File: config.mk
export PLATFORM = asap7
export DESIGN_NAME = instruction_fetch
export DESIGN_NICKNAME = d
export VERILOG_FILES = /design/src/rtl/instruction_fetch.sv
export SDC_FILE = /design/constraint.sdc
export NUM_CORES = 1
export LEC_CHECK = 0
export BUFFER_PORTS_ARGS = -buffer_cell BUFx2_ASAP7_75t_R
export CORE_UTILIZATION = 35
export CORNER = TC
export CTS_BUF_LIST = BUFx4_ASAP7_75t_R
export DETAILED_ROUTE_END_ITERATION = 8
export PLACE_DENSITY = 0.72
export SETUP_SLACK_MARGIN = 10.0
export SYNTH_ARGS = -nofsm -noshare
export SYNTH_HDL_FRONTEND = slang
export SYNTH_SLANG_ARGS = --single-unit
File: constraint.sdc
# times in ps, capacitances in fF
create_clock -name clock -period 750 [get_ports clock]
set_clock_uncertainty 10 [all_clocks]
set_input_delay 75 -clock clock [delete_from_list [all_inputs] [get_ports clock]]
set_output_delay 75 -clock clock [all_outputs]
set_load 5 [all_outputs]
File: src/rtl/instruction_fetch.sv
// Fetch stage: issues a req/ack read for the current PC, holds the instruction for decode,
// pulses pcAdvance once per delivered instruction, and discards work on flush.
module instruction_fetch #(
   parameter int ADDR_WIDTH = 20,
   parameter int DATA_WIDTH = 32,
   parameter int TIMEOUT    = 255
) (
   input  logic                  clock,
   input  logic                  reset,
   input  logic [ADDR_WIDTH-1:0] address,
   input  logic                  flush,
   output logic                  memReq,
   output logic [ADDR_WIDTH-1:0] memAddress,
   input  logic                  memAck,
   input  logic [DATA_WIDTH-1:0] memData,
   output logic [DATA_WIDTH-1:0] instruction,
   output logic                  instrValid,
   input  logic                  instrReady,
   output logic                  pcAdvance,
   output logic                  fetchError
);

   typedef enum logic [2:0] {
      IDLE,
      REQ,
      HOLD,
      DRAIN,
      ERROR
   } fetchState_t;

   localparam logic [7:0] TIMEOUT_LIMIT = 8'(TIMEOUT);

   fetchState_t state;
   logic [7:0]  waitCount;
   logic [7:0]  nextCount;
   logic        timedOut;

   // The wait counter saturates, so the watchdog fires on the cycle the count would reach TIMEOUT.
   always_comb begin
      nextCount = (waitCount == 8'hFF) ? 8'hFF : waitCount + 8'd1;
      timedOut  = (nextCount >= TIMEOUT_LIMIT);
   end

   always_ff @(posedge clock) begin
      if (!reset) begin
         state       <= IDLE;
         memReq      <= 1'b0;
         memAddress  <= '0;
         instruction <= '0;
         instrValid  <= 1'b0;
         pcAdvance   <= 1'b0;
         fetchError  <= 1'b0;
         waitCount   <= 8'd0;
      end else begin
         pcAdvance <= 1'b0;
         unique case (state)
            IDLE: begin
               if (!flush) begin
                  memAddress <= address;
                  memReq     <= 1'b1;
                  waitCount  <= 8'd0;
                  state      <= REQ;
               end
            end
            REQ: begin
               if (memAck) begin
                  memReq <= 1'b0;
                  if (flush) begin
                     state <= IDLE;
                  end else begin
                     instruction <= memData;
                     instrValid  <= 1'b1;
                     pcAdvance   <= 1'b1;
                     state       <= HOLD;
                  end
               end else if (timedOut) begin
                  waitCount  <= nextCount;
                  memReq     <= 1'b0;
                  fetchError <= 1'b1;
                  state      <= ERROR;
               end else begin
                  waitCount <= nextCount;
                  if (flush) begin
                     state <= DRAIN;
                  end
               end
            end
            HOLD: begin
               if (flush || instrReady) begin
                  instrValid <= 1'b0;
                  state      <= IDLE;
               end
            end
            // The outstanding read must still complete before memory can take a new address.
            DRAIN: begin
               if (memAck) begin
                  memReq <= 1'b0;
                  state  <= IDLE;
               end else if (timedOut) begin
                  waitCount  <= nextCount;
                  memReq     <= 1'b0;
                  fetchError <= 1'b1;
                  state      <= ERROR;
               end else begin
                  waitCount <= nextCount;
               end
            end
            ERROR: begin
               memReq     <= 1'b0;
               instrValid <= 1'b0;
               fetchError <= 1'b1;
            end
            default: begin
               state <= IDLE;
            end
         endcase
      end
   end

endmodule

======== After elaboration in Yosys (flattened, before gate mapping) ========
Index checks and enable logic that the tools add are counted.
word-level totals
  bits in registers ....................... 67
  output and inout bits ................... 56
  word-level logic and storage cells ...... 65
cells by class
  add/subtract/negate cells ............... 1
  $lt $le $gt $ge ......................... 1
  eq/ne operators ......................... 14
  muxes and demuxes ....................... 24
  bitwise operators ....................... 2
  reductions and logical operators ........ 15
operator list
  operator               count
  $mux W8                3
  $mux W3                7
  $pmux W8 S2            1
  $pmux W3 S5            1
  $reduce_and A3 Y1      5
  $ne A2 B2 Y1 const B   5
  $add A8 B1 Y8 const B  1
  $eq A8 B8 Y1 const B   1
  $ge A8 B8 Y1 const B   1
  $mux W1                8
  $eq A3 B2 Y1 const B   2
  $pmux W1 S3            2
  $reduce_bool A3 Y1     2
  $reduce_and A5 Y1      1
  $ne A4 B4 Y1 const B   1
  $reduce_and A4 Y1      1
  $reduce_bool A2 Y1     2
  $eq A3 B1 Y1 const B   1
  $eq A3 B3 Y1 const B   1
  $logic_not A3 Y1       1
  $ne A3 B1 Y1 const B   1
  $ne A3 B3 Y1 const B   1
  $mux W2                1
  $ne A2 B1 Y1 const B   1
  other kinds (5)        6

======== Depth between registers and ports, before layout ========
Gate-level depths: netlist (run 1).
  depth after elaboration ................. 6
  depth in mapped cells ................... 6
  mapped depth without buffers ............ 4

======== Worst setup path before layout (run 1) ========
OpenSTA, ideal clock, no wires.
  path kind ............................... flip-flop to flip-flop
  start point ............................. reg state[2]
  end point ............................... reg state[1]
  library setup time ...................... 20.0 ps
  arrival ................................. 236.8 ps
  required time ........................... 720.0 ps
  slack ................................... 483.3 ps
  stages on the path, launching flop included .. 7
  period minus slack after synthesis ...... 266.7 ps
  path through ............................ DFFHQNx1 INVx3 OR5x1 BUFx6f INVx2 BUFx2 OA31x2
on the way
  longest elaborated chain between the ends .. 3
  elaborated cells between the ends (all ways) .. 12
  classes of those cells .................. eq/ne: 8; mux: 1; bitwise: 1; reduce/logical: 2
ends and longest elaborated chain
  what                                                  RTL line  source
  start, declared                                       33        fetchState_t state;
  start signal, assigned                                46        state <= IDLE;
  start signal, assigned                                62        state <= REQ;
  start signal, assigned                                69        state <= IDLE;
  $eq A3 B1 Y1, or another cell as far along            56        unique case (state)
  $ne A4 B4 Y1 (no line), or another cell as far along  --
  $reduce_and A5 Y1 (no line)                           --
Parallel ways exist; a longest one is shown, timed or not.
A chain may end at the register's enable or synchronous reset.

======== Worst setup path after layout (run 1) ========
  start point ............................. reg state[0]
  end point ............................... reg waitCount[4]
on the way
  longest elaborated chain between the ends .. 4
  elaborated cells between the ends (all ways) .. 9
  classes of those cells .................. eq/ne: 4; mux: 1; reduce/logical: 4
ends and longest elaborated chain
  what                                                          RTL line  source
  $eq A3 B2 Y1 or $eq A3 B1 Y1 (tied branches)                  56
  $reduce_or A2 Y1 (no line)                                    --
  $ne A2 B2 Y1 (no line) or $reduce_bool A2 Y1 (tied branches)  --
  $reduce_and A3 Y1 (no line)                                   --
  end signal, assigned                                          77        waitCount <= nextCount;
  end signal, assigned                                          82        waitCount <= nextCount;
  end signal, assigned                                          100       waitCount <= nextCount;
  end, declared                                                 34        logic [7:0] waitCount;
Parallel ways exist; a longest one is shown, timed or not.

==> impl_metrics.json, run 1 <==
{
  "rows": 40,
  "synthCells": 327,
  "dpl.hpwl_um": 633,
  "first_pass_iters": 3,
  "drv_cap": 0,
  "gp_congestion": 0.530,
  "required_ps": 796,
  "die_x_um": 13.0,
  "grt_max_degree": 66,
  "cts_made_buffers": 9,
  "coreArea_um2": 118,
  "initial_core_util_pct": 35.7,
  "holdBufCountCts": 0,
  "yosysTopAreaCellShare_pct": 46.2,
  "finalWirelength_um": 870,
  "grt.total_usage_pct": 6.30,
  "rrSetupSlack_ps": 359,
  "regArea_um2": 19.5,
  "yosysWarningCount": 1,
  "min_to": "memAddress[12]",
  "cts_tree": "done",
  "cp-start-kind": "flop",
  "cts_resized": 0,
  "antenna_left": 0,
  "final_common_cell": "BUFx2",
  "cts_root_buf": "BUFx4",
  "cp_data_arrival_time_ps": 436,
  "n_antenna_cell": 0,
  "hold_viol": 0,
  "ys_seq_elements": 67,
  "multi_input_area_um2": 17.7,
  "p_per_area_mw_per_mm2": 4680,
  "cts_setup_buffers": 0,
  "hold_depth": 2,
  "finalCriticalPeriod_ps": 391,
  "relSlewSlack_pct": 41.0,
  "seq_area_frac_synth_pct": 46.2,
  "mostFrequentLayoutCells": "BUFx2 (112), DFFHQNx1 (67), INVx1 (66), OA211x2 (58), OR2x2 (34)",
  "reg2regPathDepth": 4,
  "areaGrowthSynthToFinish_pct": 23.5,
  "synth.net_count": 384,
  "vias": 3219,
  "worst_pin_slew_ps": 189,
  "insertion_delay_ps": 62,
  "final_nets": 486,
  "fmax_ghz": 2.56,
  "viasPerCell": 6.27,
  "timing.setup.tns_ps": 0,
  "portBuffers": 112,
  "synth_cell_types": 29,
  "dp.cells": 498,
  "clk_path_buf_depth": 2,
  "ir_drop_uv": 2090,
  "gr-total-overflow": 0,
  "hold_path_class": "in -> reg",
  "p_leak_uw": 0.0492,
  "timing.rr.start": "state[0]",
  "cp-end-kind": "flop",
  "outcome": "completed",
  "critical_path_class": "reg -> reg",
  "fill_cells": 585,
  "min_from": "address[12]",
  "regToRegEndpoint": "waitCount[4]",
  "clock_sinks": 67,
  "io_pins": 113,
  "cts_max_level": 3,
  "grt_pass1_vias": 2999,
  "syn_area_per_cell_um2": 0.129,
  "synth.largest_area_cell": "DFFHQNx1",
  "rsz0062_at_grt": "no",
  "dieArea_um2": 169,
  "drive_above_1_share_pct": 54.7,
  "dieHeight_um": 13.0,
  "timing.final.max_slew_violations": 0,
  "drt-initial-drc-count": 57,
  "grt_pass1_wl_um": 1360,
  "finalSetupViolations": 0,
  "wl_per_cell_um": 1.70,
  "cp-startpoint": "state[0]",
  "synthTopCellsByArea": "DFFHQNx1 (46%), OA211x2 (16%), OR2x2 (7.0%)",
  "path_clk_slew_ps": 23,
  "stdcell_count": 513,
  "netlist_area_um2": 42.3,
  "timing.final.crit_share_pct": 52.1,
  "drc": 0,
  "worstPathMaxFanout": 25
}
critical path, stage by stage (launching register included):
cell and delay, ps:
DFFHQNx1 84, AND3x1 105, NAND2x1 98, AO21x1 41
OA211x2 37
metrics by stage:
stage | setup slack [ps] | hold WS [ps] | total power [uW] | util, % | cell area [um^2]
6_report | 359 | 33.2 | 245 | 44.1 | 52.2
5_1_grt | 342 | 29.3 | 253 | 44.1 | 52.2
4_1_cts | 363 | 31.5 | 247 | 44.1 | 52.2
3_5_place_dp | 369 | 52.3 | 188 | 43.0 | 50.9
3_3_place_gp | 374 | 52.8 | 187 | 43.0 | 50.9
2_1_floorplan | 483 | 48.5 | 174 | - | 42.3
layer usage:
layer,wire [um],GRT usage [%],share of wire (%),vias to the layer above
M7,0,0,0,-
M1,-,-,-,1300
M6,0,0,0,0
M3,372,11.2,43,218
M5,56,3.11,6.4,0
M4,101,2.94,12,68
M2,340,14.0,39,1633
how the worst max path moves through the flow:
stage | to | slack (ps)
6_report | waitCount[4] | 359
5_1_grt | waitCount[4] | 342
4_1_cts | waitCount[4] | 363
2_1_floorplan | state[1] | 483
3_5_place_dp | waitCount[4] | 369
3_3_place_gp | waitCount[4] | 374
registers in the layout (all words and copies together), names as in the netlist:
signal	count
waitCount	8
instruction	32
memReq	1
state	3
fetchError	1
memAddress	20
pcAdvance	1
instrValid	1
area by class of cell:
| type | count | share of cell area [%] |
|---|---|---|
| multi-input cells | 170 | 34.0 |
| inverters | 68 | 5.78 |
| flip-flops and latches | 67 | 37.4 |
| clock buffers | 9 | 1.76 |
| repair buffers | 113 | 15.8 |
| clock inverters | 6 | 0.810 |
| well taps | 80 | 4.47 |
power by group:
part | internal [uW] | switching (uW)
Sequential | 118 | 3.69
Combinational | 27.3 | 34.0
Clock | 24.3 | 37.4
Total | 170 | 75.1
cells in the mapped netlist:
master,n
OA21x2,7
OAI21x1,3
DFFHQNx1,67
AO32x1,1
AO21x1,29
OA221x2,1
AND3x1,3
OA211x2,58
BUFx6f,5
AOI221x1,1
AND2x2,3
AOI21x1,2
OR3x1,3
INVx3,1
NOR2x1,6
OR4x1,6
BUFx3,1
OR2x2,34
INVx2,1
INVx1,66
NAND2x1,3
OA31x2,1
XNOR2x2,2
AOI211x1,1
OAI22x1,1
OR5x1,3
AND4x1,1
BUFx2,16
AND4x2,1
cells by family (layout without fill, tap and decap cells):
logic type	Yosys count	after routing	share of synthesized area, %
AO/OA/AOI/OAI	105	105	27.7
buffers and inverters	90	196	11.8
flip-flops	67	67	46.2
AND/OR/NAND/NOR	63	63	13.6
XOR/XNOR	2	2	0.759
No activity file was read; power rests on OpenSTA's default activity.
==> inputs of run 2 (changes only) <==
--- a/config.mk
+++ b/config.mk
@@ -10,7 +10,7 @@
 export CORNER = TC
 export CTS_BUF_LIST = BUFx4_ASAP7_75t_R
 export DETAILED_ROUTE_END_ITERATION = 8
-export PLACE_DENSITY = 0.72
+export PLACE_DENSITY = 0.74
 export SETUP_SLACK_MARGIN = 10.0
 export SYNTH_ARGS = -nofsm -noshare
 export SYNTH_HDL_FRONTEND = slang
==> constraint.sdc (replaced) <==
# times in ps, capacitances in fF
create_clock -name clock -period 335 [get_ports clock]
set_clock_uncertainty 10 [all_clocks]
set_input_delay 33.5 -clock clock [delete_from_list [all_inputs] [get_ports clock]]
set_output_delay 33.5 -clock clock [all_outputs]
set_load 5 [all_outputs]
==> impl_metrics.json, run 2 (synthesis results as in run 1) <==
{
  "setup_slack_ps": 38.7,
  "final_common_cell": "BUFx2",
  "reg.largest.list": "instruction (32), memAddress (20), waitCount (8)",
  "outcome": "completed",
  "ir_drop_uv": 4340,
  "gr-total-overflow": 0,
  "wirelength_m2_um": 341,
  "required_ps": 380,
  "n_antenna_cell": 0,
  "dpl-instance-area_um2": 51.3,
  "mostFrequentLayoutCells": "BUFx2 (132), DFFHQNx1 (67), INVx1 (66), OA211x2 (58), OR2x2 (34)",
  "cts_tree": "done",
  "worst_pin_slew_ps": 137,
  "route.m3.wl_um": 411,
  "io_pins": 113,
  "drc": 0,
  "finalWirelength_um": 917,
  "areaGrowthSynthToFinish_pct": 28.3,
  "cts_max_level": 3,
  "drive_above_1_share_pct": 57.2,
  "cp-end-kind": "flop",
  "rsz0062_at_grt": "no",
  "drv_cap": 0,
  "cts_setup_buffers": 0,
  "insertion_delay_ps": 61,
  "portBuffers": 112,
  "initial_core_util_pct": 35.7,
  "rows": 40,
  "antenna_left": 0,
  "dieHeight_um": 13.0,
  "grt.total_usage_pct": 6.66,
  "hold_path_class": "in -> reg",
  "finalCriticalPeriod_ps": 296,
  "p_leak_uw": 0.0513,
  "timing.setup.tns_ps": 0,
  "finalSetupViolations": 0,
  "grt_pass1_wl_um": 1440,
  "p_per_area_mw_per_mm2": 10500,
  "top_register": "instruction",
  "critical_path_class": "reg -> reg",
  "cts_made_buffers": 9,
  "largest_reg_flops": 32,
  "wl_per_cell_um": 1.70,
  "dieArea_um2": 169,
  "dpl.hpwl_um": 663,
  "final_nets": 510,
  "clock_sinks": 67,
  "drt-initial-drc-count": 109,
  "wl_m4_um": 98,
  "coreArea_um2": 118,
  "grt_max_degree": 42,
  "relSlewSlack_pct": 57.2,
  "worstPathMaxFanout": 34,
  "gp_congestion": 0.529,
  "path_clk_slew_ps": 22,
  "cts_root_buf": "BUFx4",
  "holdBufCountCts": 20,
  "viasPerCell": 6.11,
  "timing.final.crit_share_pct": 88.4,
  "fmax_ghz": 3.38,
  "vias": 3288,
  "hold_viol": 0,
  "cts_resized": 0,
  "grt_pass1_vias": 3310,
  "cp_data_arrival_time_ps": 341,
  "timing.final.max_slew_violations": 0,
  "die_x_um": 13.0,
  "clk_path_buf_depth": 2,
  "first_pass_iters": 3,
  "finalPower_uw": 568,
  "cp-start-kind": "flop",
  "design_area_um2": 54.3,
  "post-place-ws_ps": 46.9
}
[run 2: cell count changes in the layout (fill, tap and decap cells not counted)]
| cell | before | now |
|---|---|---|
| BUFx3 | 1 | 4 |
| BUFx2 | 112 | 132 |
| BUFx6f | 0 | 1 |
| INVx4 | 2 | 0 |
| BUFx4 | 9 | 13 |
| INVx3 | 2 | 1 |
[run 2: path summary, 6_finish.rpt]
check / cells after the start / from / end / slack, ps
worst max-delay path: 5 / state[2] / instruction[3] / 39
worst min register to register: 1 / instrValid / instrValid / 54
worst max register to register: 5 / state[2] / instruction[3] / 39
worst min-delay path: 3 / address[0] / memAddress[0] / 9
[run 2: power by group]
part	internal (uW)	switching [uW]	total, uW
logic	66.0	78.2	144
clock network	71.3	79.7	151
registers	264	8.53	273
total	401	166	568
[run 2: metrics by stage]
step                      std cells  hold WS, ps  utilization [%]
final                           538         9.10             45.8
after global routing            538         4.98             45.8
after CTS                       538         7.48             45.8
after detailed placement        502         51.9             43.3
after global placement          502         54.1             43.3
after floorplan                 327         42.9                -
[run 2: metal layers]
layer  part of all wire, %  global-route usage [%]
M2                      37                    14.0
M3                      45                    12.4
M4                      11                    3.18
M5                     7.2                    3.44
M6                       0                       0
M7                       0                       0
[run 2: area by class of cell]
| type | instances | area, um^2 |
|---|---|---|
| well taps | 80 | 2.33 |
| repair buffers | 137 | 10.1 |
| clock buffers | 13 | 1.33 |
| clock inverters | 3 | 0.175 |
| inverters | 68 | 3.02 |
| flip-flops and latches | 67 | 19.5 |
| multi-input cells | 170 | 17.7 |
| fillers | 572 | 64.1 |
[run 2: worst max-delay path, cell delays in order, from the launching register on]
cell and delay [ps]:
DFFHQNx1 78, INVx3 22, OR5x1 54, BUFx3 46
OR2x2 36, OA211x2 35
==> inputs of run 3 (changes only) <==
--- a/config.mk
+++ b/config.mk
@@ -6,11 +6,13 @@
 export NUM_CORES = 1
 export LEC_CHECK = 0
 export BUFFER_PORTS_ARGS = -buffer_cell BUFx2_ASAP7_75t_R
+export CORE_ASPECT_RATIO = 0.6
 export CORE_UTILIZATION = 35
 export CORNER = TC
 export CTS_BUF_LIST = BUFx4_ASAP7_75t_R
 export DETAILED_ROUTE_END_ITERATION = 8
 export PLACE_DENSITY = 0.74
+export RECOVER_POWER = 50
 export SETUP_SLACK_MARGIN = 10.0
 export SYNTH_ARGS = -nofsm -noshare
 export SYNTH_HDL_FRONTEND = slang
==> constraint.sdc (replaced) <==
# times in ps, capacitances in fF
create_clock -name clock -period 250 [get_ports clock]
set_clock_uncertainty 10 [all_clocks]
set_input_delay 25 -clock clock [delete_from_list [all_inputs] [get_ports clock]]
set_output_delay 25 -clock clock [all_outputs]
set_load 5 [all_outputs]
==> impl_metrics.json, run 3 (synthesis results as in run 1) <==
{
  "cp-endpoint": "instruction[1]",
  "rows": 31,
  "dpl.hpwl_um": 743,
  "clk_path_buf_depth": 2,
  "rrSetupSlack_ps": 0.3,
  "timing.rr.start": "state[1]",
  "worst_pin_slew_ps": 87.0,
  "finalPower_uw": 787,
  "sw_frac_of_total_pct": 31.3,
  "relSlewSlack_pct": 72.8,
  "cp-startpoint": "state[1]",
  "reg2regPathDepth": 6,
  "cp-start-kind": "flop",
  "p_seq_share_pct": 45.9,
  "cts_root_buf": "BUFx4",
  "regToRegEndpoint": "instruction[1]",
  "route.m3.wl_um": 439,
  "finalSetupViolations": 0,
  "reg.largest.list": "instruction (32), memAddress (20), waitCount (8)",
  "cts_max_level": 3,
  "top_register": "instruction",
  "vias": 3615,
  "grt_pass1_vias": 3615,
  "die_x_um": 16.2,
  "p_leak_uw": 0.0601,
  "required_ps": 297,
  "hold_viol": 0,
  "path_clk_slew_ps": 24,
  "dieHeight_um": 10.5,
  "cts_made_buffers": 9,
  "finalCriticalPeriod_ps": 250,
  "hold_path_class": "in -> reg",
  "grt_max_degree": 34,
  "antenna_left": 0,
  "cp-end-kind": "flop",
  "combPwrFrac_pct": 28.8,
  "p_sw_uw": 247,
  "gp_congestion": 0.541,
  "dieArea_um2": 170,
  "fill_cells": 582,
  "drt-initial-drc-count": 95,
  "io_pins": 113,
  "first_pass_iters": 4,
  "gr-total-overflow": 0,
  "setup_slack_ps": 0.255,
  "internal_power_uw": 540,
  "timing.final.max_slew_violations": 0,
  "outcome": "completed",
  "pwr-share-clk_pct": 25.3,
  "cts_tree": "done",
  "final_nets": 563,
  "timing.final.crit_share_pct": 99.9,
  "p_per_area_mw_per_mm2": 13400,
  "areaGrowthSynthToFinish_pct": 39.0,
  "holdWs_ps": 2.92,
  "rsz0062_at_grt": "yes",
  "wirelength_m2_um": 430,
  "wl_m4_um": 118,
  "insertion_delay_ps": 63,
  "wl_per_cell_um": 1.81,
  "coreArea_um2": 118,
  "worstPathMaxFanout": 6,
  "mostFrequentLayoutCells": "BUFx2 (152), DFFHQNx1 (67), INVx1 (66), OA211x2 (58), OR2x2 (34)",
  "cp_data_arrival_time_ps": 297,
  "drc": 0,
  "portBuffers": 112,
  "drive_above_1_share_pct": 62.2,
  "ir_drop_uv": 2810,
  "grt_pass1_wl_um": 1640,
  "grt.total_usage_pct": 7.42,
  "critical_path_class": "reg -> reg",
  "viasPerCell": 6.32,
  "final_common_cell": "BUFx2",
  "initial_core_util_pct": 35.7,
  "fmax_ghz": 4.00,
  "drv_cap": 0,
  "post-place-ws_ps": -5.95,
  "n_antenna_cell": 0,
  "clock_sinks": 67,
  "largest_reg_flops": 32,
  "finalWirelength_um": 1040
}
==> run 3: cell count changes in the layout (fill, tap and decap cells not counted), moves of 3 or more <==
cell	change
BUFx2	+20
BUFx6f	+9
INVx3	+3
INVx2	-4
BUFx3	+23
BUFx4	-4
INVx5	+3
==> run 3: how the worst min path moves through the flow <==
stage                     slack (ps)  cells past startpoint        start         endpoint
after floorplan                   34                      1   address[0]    memAddress[0]
after global placement            51                      2   address[4]    memAddress[4]
after detailed placement          51                      2  address[12]   memAddress[12]
after CTS                        0.8                      2        reset     waitCount[5]
after global routing               1                      3  memData[10]  instruction[10]
final                              3                      2        reset     waitCount[5]
==> run 3: cell type report <==
class | instances | area, um^2 | area share [%]
Timing Repair Buffer | 190 | 15.0 | 25.5
Clock inverter | 6 | 0.510 | 0.868
Multi-Input combinational cell | 170 | 17.9 | 30.5
Clock buffer | 9 | 0.919 | 1.56
Sequential cell | 67 | 19.5 | 33.2
Inverter | 68 | 3.06 | 5.21
Tap cell | 62 | 1.81 | 3.08
==> run 3: critical path: stages (launching register included) <==
cell and delay (ps):
DFFHQNx1 57, INVx1 13, OR5x2 59, BUFx6f 26
BUFx6f 21, OR2x2 23, OA211x2 34
==> run 3: per-stage QoR <==
stage	cells	area, um^2	setup TNS [ps]	utilization [%]
final	572	58.8	0	49.6
after global routing	572	58.8	-72.0	49.6
after CTS	571	58.5	0	49.4
after detailed placement	507	53.0	-28.8	44.8
after global placement	507	53.0	-18.8	44.8
after floorplan	327	42.6	-206	-
==> run 3: what timing repair did <==
action | CTS | global route
pin swaps | 4 | 3
setup buffers | 5 | 0
gates resized for setup | 13 | 5
hold buffers | 40 | 0
setup endpoints to repair | 35 | 62
gates cloned | 4 | 1
endpoints found under the hold margin | 20 | 0
==> run 3: power groups by stage <==
| stage | Sequential, uW | Combinational [uW] | Clock, uW |
|---|---|---|---|
| after CTS | 361 | 222 | 202 |
| after global routing | 362 | 236 | 212 |
| after detailed placement | 375 | 205 | 0 |
| after floorplan | 375 | 148 | 0 |
| after global placement | 374 | 203 | 0 |
| final | 361 | 227 | 199 |
==> run 3: metal layers <==
layer  up-vias  track usage, %  share of wire [%]
M4          66            4.27                 11
M6           0               0                  0
M3         246            13.3                 42
M5           0            2.56                4.6
M2        1849            16.5                 41
M7           -               0                  0
M1        1454               -                  -
